===== config.mk =====
export PLATFORM = ihp-sg13g2
export DESIGN_NAME = led_panel_scan_ctrl
export DESIGN_NICKNAME = d
export VERILOG_FILES = /design/src/rtl/led_panel_pkg.sv /design/src/rtl/led_panel_on_timer.sv /design/src/rtl/led_panel_scan_ctrl.sv
export SDC_FILE = /design/constraint.sdc
export NUM_CORES = 1
export LEC_CHECK = 0
export ABC_AREA = 1
export BUFFER_PORTS_ARGS = -buffer_cell sg13g2_buf_4
export CAP_MARGIN = 20
export CORE_ASPECT_RATIO = 1.25
export CORE_MARGIN = 20
export CORE_UTILIZATION = 52
export DETAILED_ROUTE_END_ITERATION = 8
export PLACE_DENSITY = 0.77
export SLEW_MARGIN = 20
export SYNTH_ARGS = -nofsm -noshare
export SYNTH_HDL_FRONTEND = slang
export SYNTH_HIERARCHICAL = 1
export SYNTH_SLANG_ARGS = --single-unit
export TNS_END_PERCENT = 10

===== constraint.sdc =====
create_clock -name clk -period 1.21 [get_ports clk]
set_clock_uncertainty 0.15 [all_clocks]
set_input_delay 0.242 -clock clk [delete_from_list [all_inputs] [get_ports clk]]
set_output_delay 0.242 -clock clk [all_outputs]
set_load 0.005 [all_outputs]

===== src/rtl/led_panel_pkg.sv =====
// Shared types and constants for the LED panel row/bit-plane scan controller.
// The on-time helper takes the base on-time explicitly because it is a parameter of the top.
package led_panel_pkg;

  localparam int ROW_W   = 4;
  localparam int PLANE_W = 2;

  typedef enum logic [2:0] {
    IDLE,
    SHIFT,
    WAIT,
    LATCH,
    UNBLANK,
    ON,
    BLANKING,
    ADVANCE
  } state_e;

  function automatic logic [15:0] on_time(input int unsigned base_on,
                                          input logic [PLANE_W-1:0] plane);
    return 16'(base_on << plane);
  endfunction

endpackage


===== src/rtl/led_panel_on_timer.sv =====
// Loadable down-counter that times the unblanked interval of one bit-plane.
// expired marks the final on-cycle, so the caller can re-blank on the same edge it leaves ON.
module led_panel_on_timer #(
  parameter int PW = 8
) (
  input  logic          clk,
  input  logic          reset,
  input  logic          load,
  input  logic [PW-1:0] load_val,
  input  logic          dec,
  output logic [PW-1:0] value,
  output logic          expired
);

  logic [PW-1:0] count_q, count_d;

  always_comb begin
    count_d = count_q;
    if (load) begin
      count_d = load_val;
    end else if (dec && (count_q != '0)) begin
      count_d = count_q - PW'(1);
    end
  end

  always_ff @(posedge clk) begin
    if (reset) begin
      count_q <= '0;
    end else begin
      count_q <= count_d;
    end
  end

  assign value   = count_q;
  assign expired = (count_q <= PW'(1));

endmodule


===== src/rtl/led_panel_scan_ctrl.sv =====
// Row/bit-plane scan sequencer: drives shift requests, latch, blank and row address
// for a HUB-style panel using binary-coded modulation of the per-plane on-time.
module led_panel_scan_ctrl
  import led_panel_pkg::*;
#(
  parameter int PLANES  = 2,
  parameter int BASE_ON = 3,
  parameter int PW      = 8
) (
  input  logic               clk,
  input  logic               reset,
  input  logic               enable,
  input  logic [ROW_W-1:0]   rowmax_in,
  input  logic               shift_done,
  output logic               shift_req,
  output logic [ROW_W-1:0]   row_out,
  output logic [PLANE_W-1:0] plane_out,
  output logic               latch_out,
  output logic               blank_out,
  output logic               aclk_out,
  output logic               arst_out,
  output logic               frame_tick
);

  state_e               state_q, state_d;
  logic [ROW_W-1:0]     row_q, row_d;
  logic [ROW_W-1:0]     rowmax_q, rowmax_d;
  logic [PLANE_W-1:0]   plane_q, plane_d;
  logic                 shift_req_q, shift_req_d;
  logic                 latch_q, latch_d;
  logic                 blank_q, blank_d;
  logic                 aclk_q, aclk_d;
  logic                 arst_q, arst_d;
  logic                 frame_tick_q, frame_tick_d;

  logic                 on_load, on_dec, on_expired;
  logic [PW-1:0]        on_value;

  led_panel_on_timer #(.PW(PW)) u_on_timer (
    .clk      (clk),
    .reset    (reset),
    .load     (on_load),
    .load_val (PW'(on_time(BASE_ON, plane_q))),
    .dec      (on_dec),
    .value    (on_value),
    .expired  (on_expired)
  );

  always_comb begin
    state_d      = state_q;
    row_d        = row_q;
    rowmax_d     = rowmax_q;
    plane_d      = plane_q;
    shift_req_d  = 1'b0;
    latch_d      = 1'b0;
    blank_d      = 1'b1;
    aclk_d       = 1'b0;
    arst_d       = 1'b0;
    frame_tick_d = 1'b0;
    on_load      = 1'b0;
    on_dec       = 1'b0;

    case (state_q)
      IDLE: begin
        arst_d  = 1'b1;
        row_d   = '0;
        plane_d = '0;
        if (enable) begin
          rowmax_d = rowmax_in;
          arst_d   = 1'b0;
          state_d  = SHIFT;
        end
      end
      SHIFT: begin
        shift_req_d = 1'b1;
        state_d     = WAIT;
      end
      WAIT: begin
        blank_d = blank_q;
        if (shift_done) begin
          state_d = LATCH;
        end
      end
      LATCH: begin
        latch_d = 1'b1;
        state_d = UNBLANK;
      end
      UNBLANK: begin
        blank_d = 1'b0;
        on_load = 1'b1;
        state_d = ON;
      end
      ON: begin
        // Blank rises on the edge leaving the last on-cycle, giving exactly on_time low cycles.
        on_dec  = 1'b1;
        blank_d = (on_value <= PW'(1));
        if (on_expired) begin
          state_d = BLANKING;
        end
      end
      BLANKING: begin
        state_d = ADVANCE;
      end
      ADVANCE: begin
        if (plane_q < PLANE_W'(PLANES - 1)) begin
          plane_d = plane_q + PLANE_W'(1);
          state_d = SHIFT;
        end else begin
          plane_d = '0;
          state_d = enable ? SHIFT : IDLE;
          if (row_q < rowmax_q) begin
            row_d  = row_q + ROW_W'(1);
            aclk_d = 1'b1;
          end else begin
            row_d        = '0;
            arst_d       = 1'b1;
            frame_tick_d = 1'b1;
            rowmax_d     = rowmax_in;
          end
        end
      end
      default: begin
        state_d = IDLE;
      end
    endcase
  end

  always_ff @(posedge clk) begin
    if (reset) begin
      state_q      <= IDLE;
      row_q        <= '0;
      rowmax_q     <= '0;
      plane_q      <= '0;
      shift_req_q  <= 1'b0;
      latch_q      <= 1'b0;
      blank_q      <= 1'b1;
      aclk_q       <= 1'b0;
      arst_q       <= 1'b1;
      frame_tick_q <= 1'b0;
    end else begin
      state_q      <= state_d;
      row_q        <= row_d;
      rowmax_q     <= rowmax_d;
      plane_q      <= plane_d;
      shift_req_q  <= shift_req_d;
      latch_q      <= latch_d;
      blank_q      <= blank_d;
      aclk_q       <= aclk_d;
      arst_q       <= arst_d;
      frame_tick_q <= frame_tick_d;
    end
  end

  assign shift_req  = shift_req_q;
  assign row_out    = row_q;
  assign plane_out  = plane_q;
  assign latch_out  = latch_q;
  assign blank_out  = blank_q;
  assign aclk_out   = aclk_q;
  assign arst_out   = arst_q;
  assign frame_tick = frame_tick_q;

endmodule

### After elaboration in Yosys (flattened, before gate mapping)

Index checks and enable logic that the tools add are counted.

| word-level totals | value |
|---|---|
| register bits | 27 |
| input bits | 8 |
| output and inout bits | 12 |
| word-level logic and storage cells | 68 |

| operators by class | value |
|---|---|
| add/sub/neg operators | 3 |
| magnitude comparators | 3 |
| equality and inequality tests | 12 |
| shifts and indexed selects | 1 |
| multiplexer cells | 27 |
| bitwise gates (word level) | 1 |
| reductions and logical operators | 10 |

Operators by type and width:

| operator | count |
|---|---|
| $pmux 3 s8 | 1 |
| $mux 4 | 5 |
| $mux 8 | 2 |
| $pmux 4 s2 | 2 |
| $eq 3x3->1 const B | 4 |
| $mux 1 | 10 |
| $ne 2x2->1 const B | 5 |
| $mux 3 | 3 |
| $le 8x1->1 const B | 1 |
| $reduce_bool 8->1 | 1 |
| $shl 2x2->8 const A | 1 |
| $sub 8x1->8 const B | 1 |
| $eq 3x2->1 const B | 2 |
| $add 4x1->4 const B | 1 |
| $lt 4x4->1 | 1 |
| $pmux 2 s2 | 1 |
| $reduce_and 4->1 | 1 |
| $reduce_bool 2->1 | 2 |
| $eq 3x1->1 const B | 1 |
| $logic_not 3->1 | 1 |
| $pmux 1 s3 | 1 |
| $reduce_and 3->1 | 1 |
| $reduce_or 3->1 | 1 |
| $add 2x1->2 const B | 1 |
| 7 further kinds | 7 |

### Depth between registers and ports, before layout

Gate-level depths: netlist of the first run.

| depth | value |
|---|---|
| depth in word-level cells | 5 |
| gate-level depth with buffers | 10 |
| gate-level depth less buffers | 10 |

### Hierarchy

The synthesis of the first run kept the hierarchy.

By module, submodules not included:

| module | times used | cells each | area an instance (um^2) |
|---|---|---|---|
| led_panel_scan_ctrl | 1 | 129 | 1,789.0 |
| led_panel_on_timer | 1 | 78 | 1,034.2 |

### Worst setup path after synthesis of the first run

No wires, ideal clock.

| timing | value |
|---|---|
| kind | reg-to-reg |
| start point | reg state_q[1] |
| end point | reg u_on_timer.count_q[1], in the netlist u_on_timer/value[1] |
| library setup time | 121 ps |
| arrival | 871 ps |
| required time | 939 ps |
| path slack | 68 ps |
| cell stages (with the launch flop) | 9 |
| cells stage by stage | dfrbpq_1 inv_1 nand2_1 nor2_1 buf_1 nand2_1 o21ai_1 nand2_1 a21oi_2 |

| between the ends | value |
|---|---|
| elaborated cells on any way between the ends | 7 |

RTL lines:

| item | RTL line | RTL |
|---|---|---|
| from (decl) | led_panel_scan_ctrl.sv:25 | `state_e state_q, state_d;` |
| from (signal assigned) | led_panel_scan_ctrl.sv:141 | `state_q <= state_d;` |
| $eq 3x3->1 * | led_panel_scan_ctrl.sv:63 | `case (state_q)` |
| $mux 1 * | led_panel_scan_ctrl.sv:63 |  |
| net on_load | led_panel_scan_ctrl.sv:36 | `logic on_load, on_dec, on_expired;` |
| $mux 8 / $reduce_bool 2->1 (equally long branches) | - |  |
| to (signal assigned) | led_panel_on_timer.sv:30 | `count_q <= count_d;` |
| to (decl) | led_panel_on_timer.sv:15 | `logic [PW-1:0] count_q, count_d;` |

The timed path passes the listed nets; every way through them passes the cells marked *.
A chain may end at the register's enable or synchronous reset.

### Final worst setup path of the first run

| timing | value |
|---|---|
| start point | reg state_q[1] |
| end point | reg row_q[1], in the netlist row_out[1] |

| between the ends | value |
|---|---|
| cells in the longest elaborated chain, start to end | 3 |
| elaborated cells on any way between the ends | 6 |

Ends and longest elaborated chain:

| item | RTL line | RTL |
|---|---|---|
| $eq 3x3->1 / $logic_not 3->1 (equally long branches) | led_panel_scan_ctrl.sv:63 |  |
| $ne 2x2->1 (no line) / $reduce_bool 2->1 (equally long branches) | - |  |
| $reduce_and 2->1 (no line) | - |  |
| to (signal assigned) | led_panel_scan_ctrl.sv:142 | `row_q <= row_d;` |
| to (decl) | led_panel_scan_ctrl.sv:26 | `logic [ROW_W-1:0] row_q, row_d;` |

Parallel ways exist; a longest one is shown, timed or not.

==> impl_metrics.csv, run 1 <==
group,metric,value,unit
placement,dp_hpwl,3.808,mm
synth,synthCells,207,
job,drv_cap,0,
route,routed_wl,4.973,mm
floorplan,ioPinCount,20,
synth,yosys.cell_types.count,26,
cts,cts_max_path_buffers,2,
cts,clockRootBuffer,"buf_4",
floorplan,nWellTaps,0,
worst_setup_path,cp-end-kind,"flop",
sta,hold_slack,0.05529,ns
grt,overflow,0,
worst_setup_path,critPathMaxFanout,7,
power_and_ir_drop,p_seq_frac,0.606,
floorplan,die_h,122.4,um
power_and_ir_drop,internal-power,0.001660,W
synth,synth_top_area_share,0.4512,
cts,clk_latency,0.20,ns
cts,cts.clk_slew.worst_paths,0.05,ns
floorplan,fp.dieW,105.9,um
sta,rsz0062_at_grt,"yes",
route,via_count,1448,
cts,cts_sinks,26,
power_and_ir_drop,swShare,0.2290,
worst_setup_path,cp-start-kind,"flop",
floorplan,core,5182,um^2
power_and_ir_drop,p_leak,100.6,nW
finish,nNetsFinal,307,
synth,synthSimpleGateAreaFrac,0.3567,
route,viasPerCell,4.843,
sta,drv_fanout,0,
worst_setup_path,worst-setup-path-type,"flop to flop",
finish,multi_input_area,1444,um^2
synth,syn_area,2823,um^2
cts,cts_tree,"built",
synth,avgSynthCellArea,13.64,um^2
synth,ys_seq_area_frac,0.4512,
synth,synthMuxAreaShare,0,
sta,timing.fmax,0.8392,GHz
grt,grt_pass1_wl,7.732,mm
run_status,status,"completed",
power_and_ir_drop,ir_drop,4293,uV
sta,final.setup.tns,0,ns
power_and_ir_drop,switchingPower,0.0004933,W
power_and_ir_drop,p_comb_frac,0.236,
grt,grt_max_degree,9,
grt,grt_pass1_vias,1411,
placement,place.gp.congestion,0.4635,
cts,cts_buffers,5,
synth,synthXorXnorAreaFrac,0.03599,
sta,worst_slew_pin_slew,0.1872,ns
synth,synth-seq-cells,26,
floorplan,initial_utilization,0.5448,
min_path,min_path_type,"input pin to flop",
route,ant_nets,0,
route,wl_per_cell,16.63,um
finish,layout_commonest_cell,"nand2_1",
power_and_ir_drop,power_density,569.9,nW/um^2
sta,post-route-min-period,1.192,ns
route,drc,0,
worst_setup_path,crit_required,1.13,ns
synth,synth-compound-area-share,0.09383,
power_and_ir_drop,clkPwrFrac,0.158,
worst_setup_path,arrival,1.11,ns
finish,antennaDiodeCount,0,
sta,finalHoldViolCount,0,
floorplan,row_count,21,
synth,synthTopCellsByArea,"dfrbpq_1 45%, nand2_1 11%, nor2_1 5.7%",
synth,ys_warn_count,4,
route,drt-pass1-iter-count,6,
sta,relSlewSlack,0.9254,
route,drtIter0Drc,68,
grt,grt_usage,0.05510,
finish,drive_gt1_frac,0.2642,
synth,yosys.area.top_type,"dfrbpq_1",
finish,fill_cells,291,
finish,area_growth,33.87,%
synth,synth_comb_area_leader,"simple AND/OR/NAND/NOR gates",
finish,final_cell_mix,"41 x nand2_1, 33 x buf_1, 27 x tiehi",
sta,setup_violations,0,
sta,slew_violations,0,
finish,seq_area,1286,um^2
sta,finalCritPeriodShare,0.9848,
cts,htree_levels,2,
placement,io_buffers,18,
power_and_ir_drop,finalPower,0.002154,W
grt,antenna_found_initial,0,
floorplan,die-area,12960,um^2
==> per-stage QoR <==
step	setup slack, ns	cells	cell area [um^2]	util
floorplan	0.06797	237	3041	-
global placement	-0.01263	272	3436	0.6632
detailed placement	-0.008405	272	3436	0.6632
CTS	0.009762	279	3524	0.6800
global route	-0.04739	299	3779	0.7293
finish	0.01835	299	3779	0.7293
==> Yosys cell counts (all sizes together) <==
cell type and n:
a21o 1, a21oi 14, buf 3, dfrbpq 26, inv 22, nand2 54
nand2b 9, nand3 8, nand3b 1, nand4 1, nor2 27, nor2b 9
nor3 6, nor4 4, o21ai 12, tiehi 2, tielo 1, xnor2 3
xor2 4
==> power by group through the flow <==
stage / clock network (W) / logic (W) / registers (W)
6_report: 0.000340 / 0.000509 / 0.00130
5_1_grt: 0.000392 / 0.000568 / 0.00131
3_5_place_dp: 0 / 0.000434 / 0.00131
4_1_cts: 0.000356 / 0.000439 / 0.00130
2_1_floorplan: 0 / 0.000320 / 0.00131
3_3_place_gp: 0 / 0.000431 / 0.00131
==> what timing repair did <==
action                                  in CTS  in global routing
hold buffers                                 0                  0
pin swaps                                    0                 13
gates resized for setup                      1                 29
setup buffers                                0                 20
endpoints found under the setup margin       2                 19
==> registers in the layout, summed over array words and instances (netlist names) <==
signal / flops
rowmax_q: 4
shift_req: 1
row_out: 4
frame_tick: 1
latch_out: 1
arst_out: 1
plane_out: 1
u_on_timer/value: 8
blank_out: 1
aclk_out: 1
state_q: 3
==> metal layers <==
layer | up-vias | global-route usage | wire length [um]
Metal5 | - | 0 | 0
Metal4 | 0 | 0 | 62
Metal3 | 16 | 0.07756 | 1862
Metal2 | 601 | 0.1539 | 3048
Metal1 | 831 | - | -
==> worst max-delay path: stages (launching register included) <==
cell and delay, ns:
dfrbpq_2 0.22, nand2_2 0.07, nor2_2 0.12, buf_1 0.11, nand3_1 0.09, buf_2 0.12, nand2_1 0.05, nand2_2 0.07
nor2_2 0.07
==> path summary, 6_finish.rpt <==
| kind | from | slack [ns] | end | depth (start not counted) |
|---|---|---|---|---|
| setup / recovery | state_q[1] | 0.02 | row_out[1] | 8 |
| hold / removal | reset | 0.06 | plane_out[0] | 2 |
| setup reg to reg | state_q[1] | 0.02 | row_out[1] | 8 |
| hold reg to reg | row_out[0] | 0.16 | row_out[0] | 2 |
==> area by class of cell <==
type / count / share of cell area
sequential: 26 / 0.3404
inverter: 22 / 0.03505
timing repair buffer: 58 / 0.1570
tie: 33 / 0.06337
multi-input combinational: 153 / 0.3821
clock buffer: 5 / 0.01920
clock inverter: 2 / 0.002880
==> cell families after synthesis <==
group / after synthesis
and+or+nand+nor: 119
xor gates and xnor gates: 7
other: 3
DFF: 26
AOI/OAI and AO/OA: 27
buffers and inverters: 25
(Power assumes the default switching activity.)
==> run 2: changes to the inputs <==
--- a/config.mk
+++ b/config.mk
@@ -5,14 +5,13 @@
 export SDC_FILE = /design/constraint.sdc
 export NUM_CORES = 1
 export LEC_CHECK = 0
-export ABC_AREA = 1
 export BUFFER_PORTS_ARGS = -buffer_cell sg13g2_buf_4
 export CAP_MARGIN = 20
 export CORE_ASPECT_RATIO = 1.25
 export CORE_MARGIN = 20
-export CORE_UTILIZATION = 52
+export CORE_UTILIZATION = 51
 export DETAILED_ROUTE_END_ITERATION = 8
-export PLACE_DENSITY = 0.77
+export PLACE_DENSITY = 0.76
 export SLEW_MARGIN = 20
 export SYNTH_ARGS = -nofsm -noshare
 export SYNTH_HDL_FRONTEND = slang
==> run 2 against run 1 <==
Against the previous run:
- the flow now finishes with violations (negative setup slack)
- synthesized cell count decreased by 19%
- first-iteration DRC count up 130%
- critical path depth is 2 lower
- critical path type unchanged
- fmax fell by 9.2%
- largest power group unchanged
- final cell count shrank 15%
- sequential cell count did not move
- highest routed layer unchanged
- power decreased by 12%
==> impl_metrics.csv, run 2 <==
group,metric,value,unit
sta,hold_slack,0.05345,ns
synth,synthTopCellsByCount,"26 x dfrbpq_1, 14 x nor2_1, 12 x nand2_1, 12 x nor2b_1, 11 x inv_1",
worst_setup_path,worst-setup-path-type,"flop to flop",
worst_setup_path,cp-start-kind,"flop",
power_and_ir_drop,p_leak,104.6,nW
finish,final_cells,253,
cts,cts_max_path_buffers,2,
finish,layout_commonest_cell,"buf_1",
sta,drv_fanout,0,
grt,grt_pass1_vias,1288,
sta,worst_slew_pin_slew,0.3175,ns
worst_setup_path,critPathMaxFanout,4,
cts,cts_sinks,26,
sta,finalHoldViolCount,0,
route,drtIter0Drc,156,
worst_setup_path,crit_path_start,"rowmax_q[2]",
floorplan,row_count,20,
finish,area_growth,30.73,%
synth,synthCells,167,
floorplan,nWellTaps,0,
finish,fill_cells,237,
route,wl_per_cell,19.57,um
route,drt-pass1-iter-count,4,
synth,yosys.cell_types.count,29,
synth,synth_top_area_share,0.4805,
route,routed_wl,4.951,mm
route,drc,0,
job,drv_cap,0,
placement,io_buffers,18,
floorplan,ioPinCount,20,
synth,syn_area,2651,um^2
finish,largest_reg_flops,8,
cts,clockRootBuffer,"buf_4",
finish,final_cell_mix,"32 x buf_1, 27 x tiehi, 23 x buf_4",
synth,ys_warn_count,4,
floorplan,core,4863,um^2
finish,multi_input_area,1256,um^2
cts,clk_latency,0.20,ns
floorplan,die-area,12600,um^2
placement,placed_cell_area,3333,um^2
worst_setup_path,crit_required,1.15,ns
synth,synthTopCellsByArea,"dfrbpq_1 48%, mux2_1 4.8%, nor2b_1 4.1%",
grt,antenna_found_initial,0,
worst_setup_path,worstReg2RegEnd,"rowmax_q[0]",
power_and_ir_drop,power_density,544.2,nW/um^2
sta,relSlewSlack,0.8734,
finish,drive_gt1_frac,0.1542,
cts,cts.clk_slew.worst_paths,0.05,ns
floorplan,initial_utilization,0.5451,
placement,place_inst,244,
route,via_count,1368,
worst_setup_path,crit_end,"rowmax_q[0]",
route,dr_wl_metal3,1.780,mm
worst_setup_path,arrival,1.25,ns
grt,grt_max_degree,9,
route,wl_metal2,2.911,mm
finish,antennaDiodeCount,0,
sta,setup_violations,16,
cts,cts_buffers,5,
worst_setup_path,rrSetupSlack,-0.10,ns
sta,rsz0062_at_grt,"yes",
sta,slew_violations,0,
synth,yosys.area.top_type,"dfrbpq_1",
finish,design_area,3466,um^2
worst_setup_path,r2r_start,"rowmax_q[2]",
route,viasPerCell,5.407,
synth,synth-seq-cells,26,
placement,dp_hpwl,3.865,mm
route,route.metal4.wl,258,um
cts,cts_tree,"built",
sta,timing.fmax,0.7617,GHz
placement,place.gp.congestion,0.4873,
sta,post-route-min-period,1.313,ns
synth,avgSynthCellArea,15.87,um^2
floorplan,die_h,120.6,um
route,ant_nets,0,
worst_setup_path,reg2regPathDepth,6,
grt,overflow,0,
grt,grt_pass1_wl,7.617,mm
sta,worst_slack,-0.1029,ns
worst_setup_path,cp-end-kind,"flop",
cts,htree_levels,2,
synth,synth.most_common_cell,"dfrbpq_1",
floorplan,fp.dieW,104.5,um
sta,finalCritPeriodShare,1.085,
run_status,status,"finished, violations left",
power_and_ir_drop,ir_drop,3366,uV
min_path,min_path_type,"input pin to flop",
synth,ys_seq_area_frac,0.4805,
synth,synth-main-ff-cell,"dfrbpq_1",
grt,grt_usage,0.05608,
finish,nNetsFinal,260,
finish,seq_area,1283,um^2
run_status,violations,"negative setup slack",
[run 2: critical path: stages (launching register included)]
cell and delay [ns]:
dfrbpq_2 0.20, or2_1 0.12, a221oi_1 0.20, a221oi_1 0.17
nor3_2 0.11, buf_8 0.11, mux2_1 0.15
[run 2: per-layer routing]
metal / global-route usage / vias to the layer above / part of all wire
Metal4: 0 / 0 / 0.052
Metal5: 0 / - / 0
Metal1: - / 730 / -
Metal3: 0.07375 / 46 / 0.36
Metal2: 0.1637 / 592 / 0.59
[run 2: timing repair]
item,CTS,global route
setup buffers,0,1
hold buffers,0,0
gates resized for setup,4,3
gates cloned,0,0
pin swaps,15,10
setup endpoints to repair,17,19
[run 2: final cells by class]
| class | count | area share |
|---|---|---|
| tie cells | 33 | 0.06911 |
| multi-input cells | 122 | 0.3623 |
| flip-flops and latches | 26 | 0.3702 |
| clock inverters | 2 | 0.003141 |
| clock buffers | 6 | 0.02304 |
| repair buffers | 53 | 0.1550 |
| inverters | 11 | 0.01728 |
[run 2: through the flow]
| stage | total power, W | setup slack [ns] | utilization | TNS [ns] |
|---|---|---|---|---|
| after floorplan | 0.001426 | -0.05372 | - | -0.2723 |
| after global placement | 0.001504 | -0.06748 | 0.6854 | -0.3261 |
| after detailed placement | 0.001512 | -0.1337 | 0.6854 | -1.114 |
| after CTS | 0.001864 | -0.1451 | 0.7056 | -0.9372 |
| after global routing | 0.001957 | -0.1485 | 0.7127 | -1.924 |
| final | 0.001886 | -0.1029 | 0.7127 | -0.9951 |
[run 2: cells by family (layout without fill, tap and decap cells)]
group / count (synthesis) / in the layout / synth area share
other cells: 3 / 33 / 0.008214
mux: 7 / 7 / 0.04792
xor+xnor: 5 / 5 / 0.02738
simple gates: 82 / 82 / 0.2834
compound gates: 28 / 28 / 0.1101
flops: 26 / 26 / 0.4805
buf+inv: 16 / 72 / 0.04244
[run 2: worst min path at each step]
stage,startpoint,endpoint,slack [ns],cells past startpoint
finish,reset,u_on_timer/value[3],0.05,2
global route,reset,u_on_timer/value[3],0.03,2
CTS,reset,u_on_timer/value[3],0.04,2
detailed placement,state_q[1],plane_out[0],0.22,2
global placement,u_on_timer/value[6],u_on_timer/value[6],0.21,2
floorplan,reset,u_on_timer/value[1],0.14,1
[run 2: power by group]
part           switching, W  internal, W  total [W]
Clock              0.000192     0.000167   0.000359
Sequential        0.0000245      0.00121    0.00124
Combinational      0.000139     0.000149   0.000288
Total              0.000355      0.00153    0.00189
==> run 3: changes to the inputs <==
--- a/config.mk
+++ b/config.mk
@@ -7,11 +7,10 @@
 export LEC_CHECK = 0
 export BUFFER_PORTS_ARGS = -buffer_cell sg13g2_buf_4
 export CAP_MARGIN = 20
-export CORE_ASPECT_RATIO = 1.25
+export CORE_ASPECT_RATIO = 0.7
 export CORE_MARGIN = 20
-export CORE_UTILIZATION = 51
+export CORE_UTILIZATION = 40
 export DETAILED_ROUTE_END_ITERATION = 8
-export PLACE_DENSITY = 0.76
 export SLEW_MARGIN = 20
 export SYNTH_ARGS = -nofsm -noshare
 export SYNTH_HDL_FRONTEND = slang
==> run 3 against run 2 <==
Against the previous run:
- the run still ends with negative setup slack unresolved
- power decreased by 0.31%
- first-iteration DRC count decreased by 49%
- clock power decreased by 1%
- fmax increased by 0.58%
- global-route usage decreased by 0.83 points
- register-to-register slack about the same
- utilization decreased by 15 points
- sequential share of layout area decreased by 0.28 points
- non-clock buffer count increased by 4
- critical path type unchanged
- critical endpoint unchanged
- largest cell class unchanged
- highest routed layer unchanged
==> impl_metrics.csv, run 3 (synthesized netlist as in run 2, its figures left out) <==
group,metric,value,unit
run_status,status,"finished, violations left",
run_status,violations,"negative setup slack",
sta,post-route-min-period,1.305,ns
worst_setup_path,critPathMaxFanout,4,
finish,largest_reg_flops,8,
finish,layout_commonest_cell,"buf_1",
power_and_ir_drop,power_density,539.2,nW/um^2
sta,rsz0062_at_grt,"yes",
power_and_ir_drop,finalPower,0.001880,W
worst_setup_path,reg2regPathDepth,6,
finish,area_growth,31.55,%
placement,placed_cell_area,3353,um^2
job,drv_cap,0,
sta,finalHoldViolCount,0,
min_path,worstHoldStart,"reset",
cts,clockRootBuffer,"buf_4",
route,drtIter0Drc,79,
floorplan,ioPinCount,20,
route,drc,0,
route,ant_nets,0,
worst_setup_path,crit_required,1.14,ns
finish,fill_cells,362,
sta,relSlewSlack,0.8792,
min_path,holdPathEnd,"u_on_timer/value[1]",
placement,place.gp.congestion,0.4923,
cts,cts.clk_slew.worst_paths,0.05,ns
sta,worst_slew_pin_slew,0.3030,ns
sta,finalCritPeriodShare,1.079,
finish,drive_gt1_frac,0.1401,
worst_setup_path,cp-end-kind,"flop",
floorplan,row_count,17,
finish,design_area,3487,um^2
route,routed_wl,4.849,mm
grt,antenna_found_initial,0,
floorplan,nWellTaps,0,
min_path,min_path_type,"input pin to flop",
floorplan,core,6231,um^2
cts,cts_max_path_buffers,2,
route,viasPerCell,5.331,
cts,clk_latency,0.20,ns
finish,final_cell_mix,"38 x buf_1, 27 x tiehi, 23 x buf_4",
sta,drv_fanout,0,
worst_setup_path,worstReg2RegEnd,"rowmax_q[0]",
grt,grt_pass1_vias,1460,
route,drt-pass1-iter-count,4,
sta,slew_violations,0,
min_path,hold_depth,2,
cts,cts_buffers,5,
sta,setup_violations,16,
cts,cts_tree,"built",
grt,grt_max_degree,9,
worst_setup_path,cp-start-kind,"flop",
route,via_count,1370,
placement,dp_hpwl,3.836,mm
route,wl_per_cell,18.87,um
sta,timing.fmax,0.7661,GHz
placement,io_buffers,18,
floorplan,die_h,108.1,um
placement,post-place-ws,-0.1458,ns
power_and_ir_drop,p_leak,185.9,nW
sta,worst_slack,-0.09537,ns
worst_setup_path,r2r_start,"rowmax_q[2]",
grt,grt_usage,0.04773,
worst_setup_path,arrival,1.24,ns
worst_setup_path,worst-setup-path-type,"flop to flop",
floorplan,die-area,14840,um^2
cts,postCtsHoldBufs,0,
power_and_ir_drop,ir_drop,4178,uV
floorplan,initial_utilization,0.4255,
finish,antennaDiodeCount,0,
grt,grt_pass1_wl,8.172,mm
grt,overflow,0,
cts,cts_sinks,26,
finish,nNetsFinal,264,
cts,htree_levels,2,
floorplan,fp.dieW,137.3,um
worst_setup_path,rrSetupSlack,-0.1,ns
-- run 3: cell count changes in the layout (fill, tap and decap cells not counted) --
cell	change
nand2_1	-1
dfrbpq_1	+1
nand2_2	+1
a21oi_2	-1
dfrbpq_2	-1
buf_1	+6
buf_2	-2
a21oi_1	+1
-- run 3: cell type report --
class                           count  area, um^2  area share
Sequential cell                    26        1281      0.3673
Multi-Input combinational cell    122        1254      0.3595
Timing Repair Buffer               57       562.5      0.1613
Tie cell                           33       239.5     0.06868
Clock buffer                        6       79.83     0.02289
Inverter                           11       59.88     0.01717
Clock inverter                      2       10.89    0.003122
-- run 3: power by group --
group          internal [W]  switching, W  total [W]
clock network      0.000167      0.000187   0.000354
registers           0.00121     0.0000222    0.00124
logic              0.000152      0.000138   0.000290
total               0.00153      0.000347    0.00188
-- run 3: repair_timing --
item | CTS | global route
setup buffers | 2 | 0
endpoints found under the setup margin | 16 | 19
pin swaps | 16 | 7
endpoints found under the hold margin | 0 | 0
gates resized for setup | 3 | 2
-- run 3: how the worst max path moves through the flow --
stage / from / end / slack (ns) / depth (start not counted)
6_report: rowmax_q[2] / rowmax_q[0] / -0.1 / 6
5_1_grt: rowmax_q[2] / rowmax_q[0] / -0.19 / 6
4_1_cts: rowmax_q[2] / rowmax_q[0] / -0.12 / 6
3_5_place_dp: row_out[2] / rowmax_q[1] / -0.15 / 5
3_3_place_gp: row_out[2] / rowmax_q[0] / -0.05 / 5
2_1_floorplan: state_q[2] / u_on_timer/value[4] / -0.05 / 7
-- run 3: per-stage QoR --
stage | utilization | cells | TNS (ns) | hold slack [ns]
floorplan | - | 197 | -0.2723 | 0.1447
global placement | 0.5381 | 247 | -0.2424 | 0.2097
detailed placement | 0.5381 | 247 | -0.9891 | 0.2227
CTS | 0.5588 | 257 | -0.7321 | 0.03600
global route | 0.5597 | 257 | -2.256 | 0.03247
finish | 0.5597 | 257 | -0.7197 | 0.04465
-- run 3: per-layer routing --
metal   track usage  up-vias  wire (um)
Metal4            0        0        110
Metal1            -      745          -
Metal2       0.1090      605       2341
Metal3      0.08456       20       2396
Metal5            0        -          0
-- run 3: worst max-delay path, cell delays in order, from the launching register on --
cell      delay (ns)
dfrbpq_2        0.19
or2_1           0.10
a221oi_1        0.20
a221oi_1        0.17
nor3_2          0.12
buf_8           0.11
mux2_1          0.15
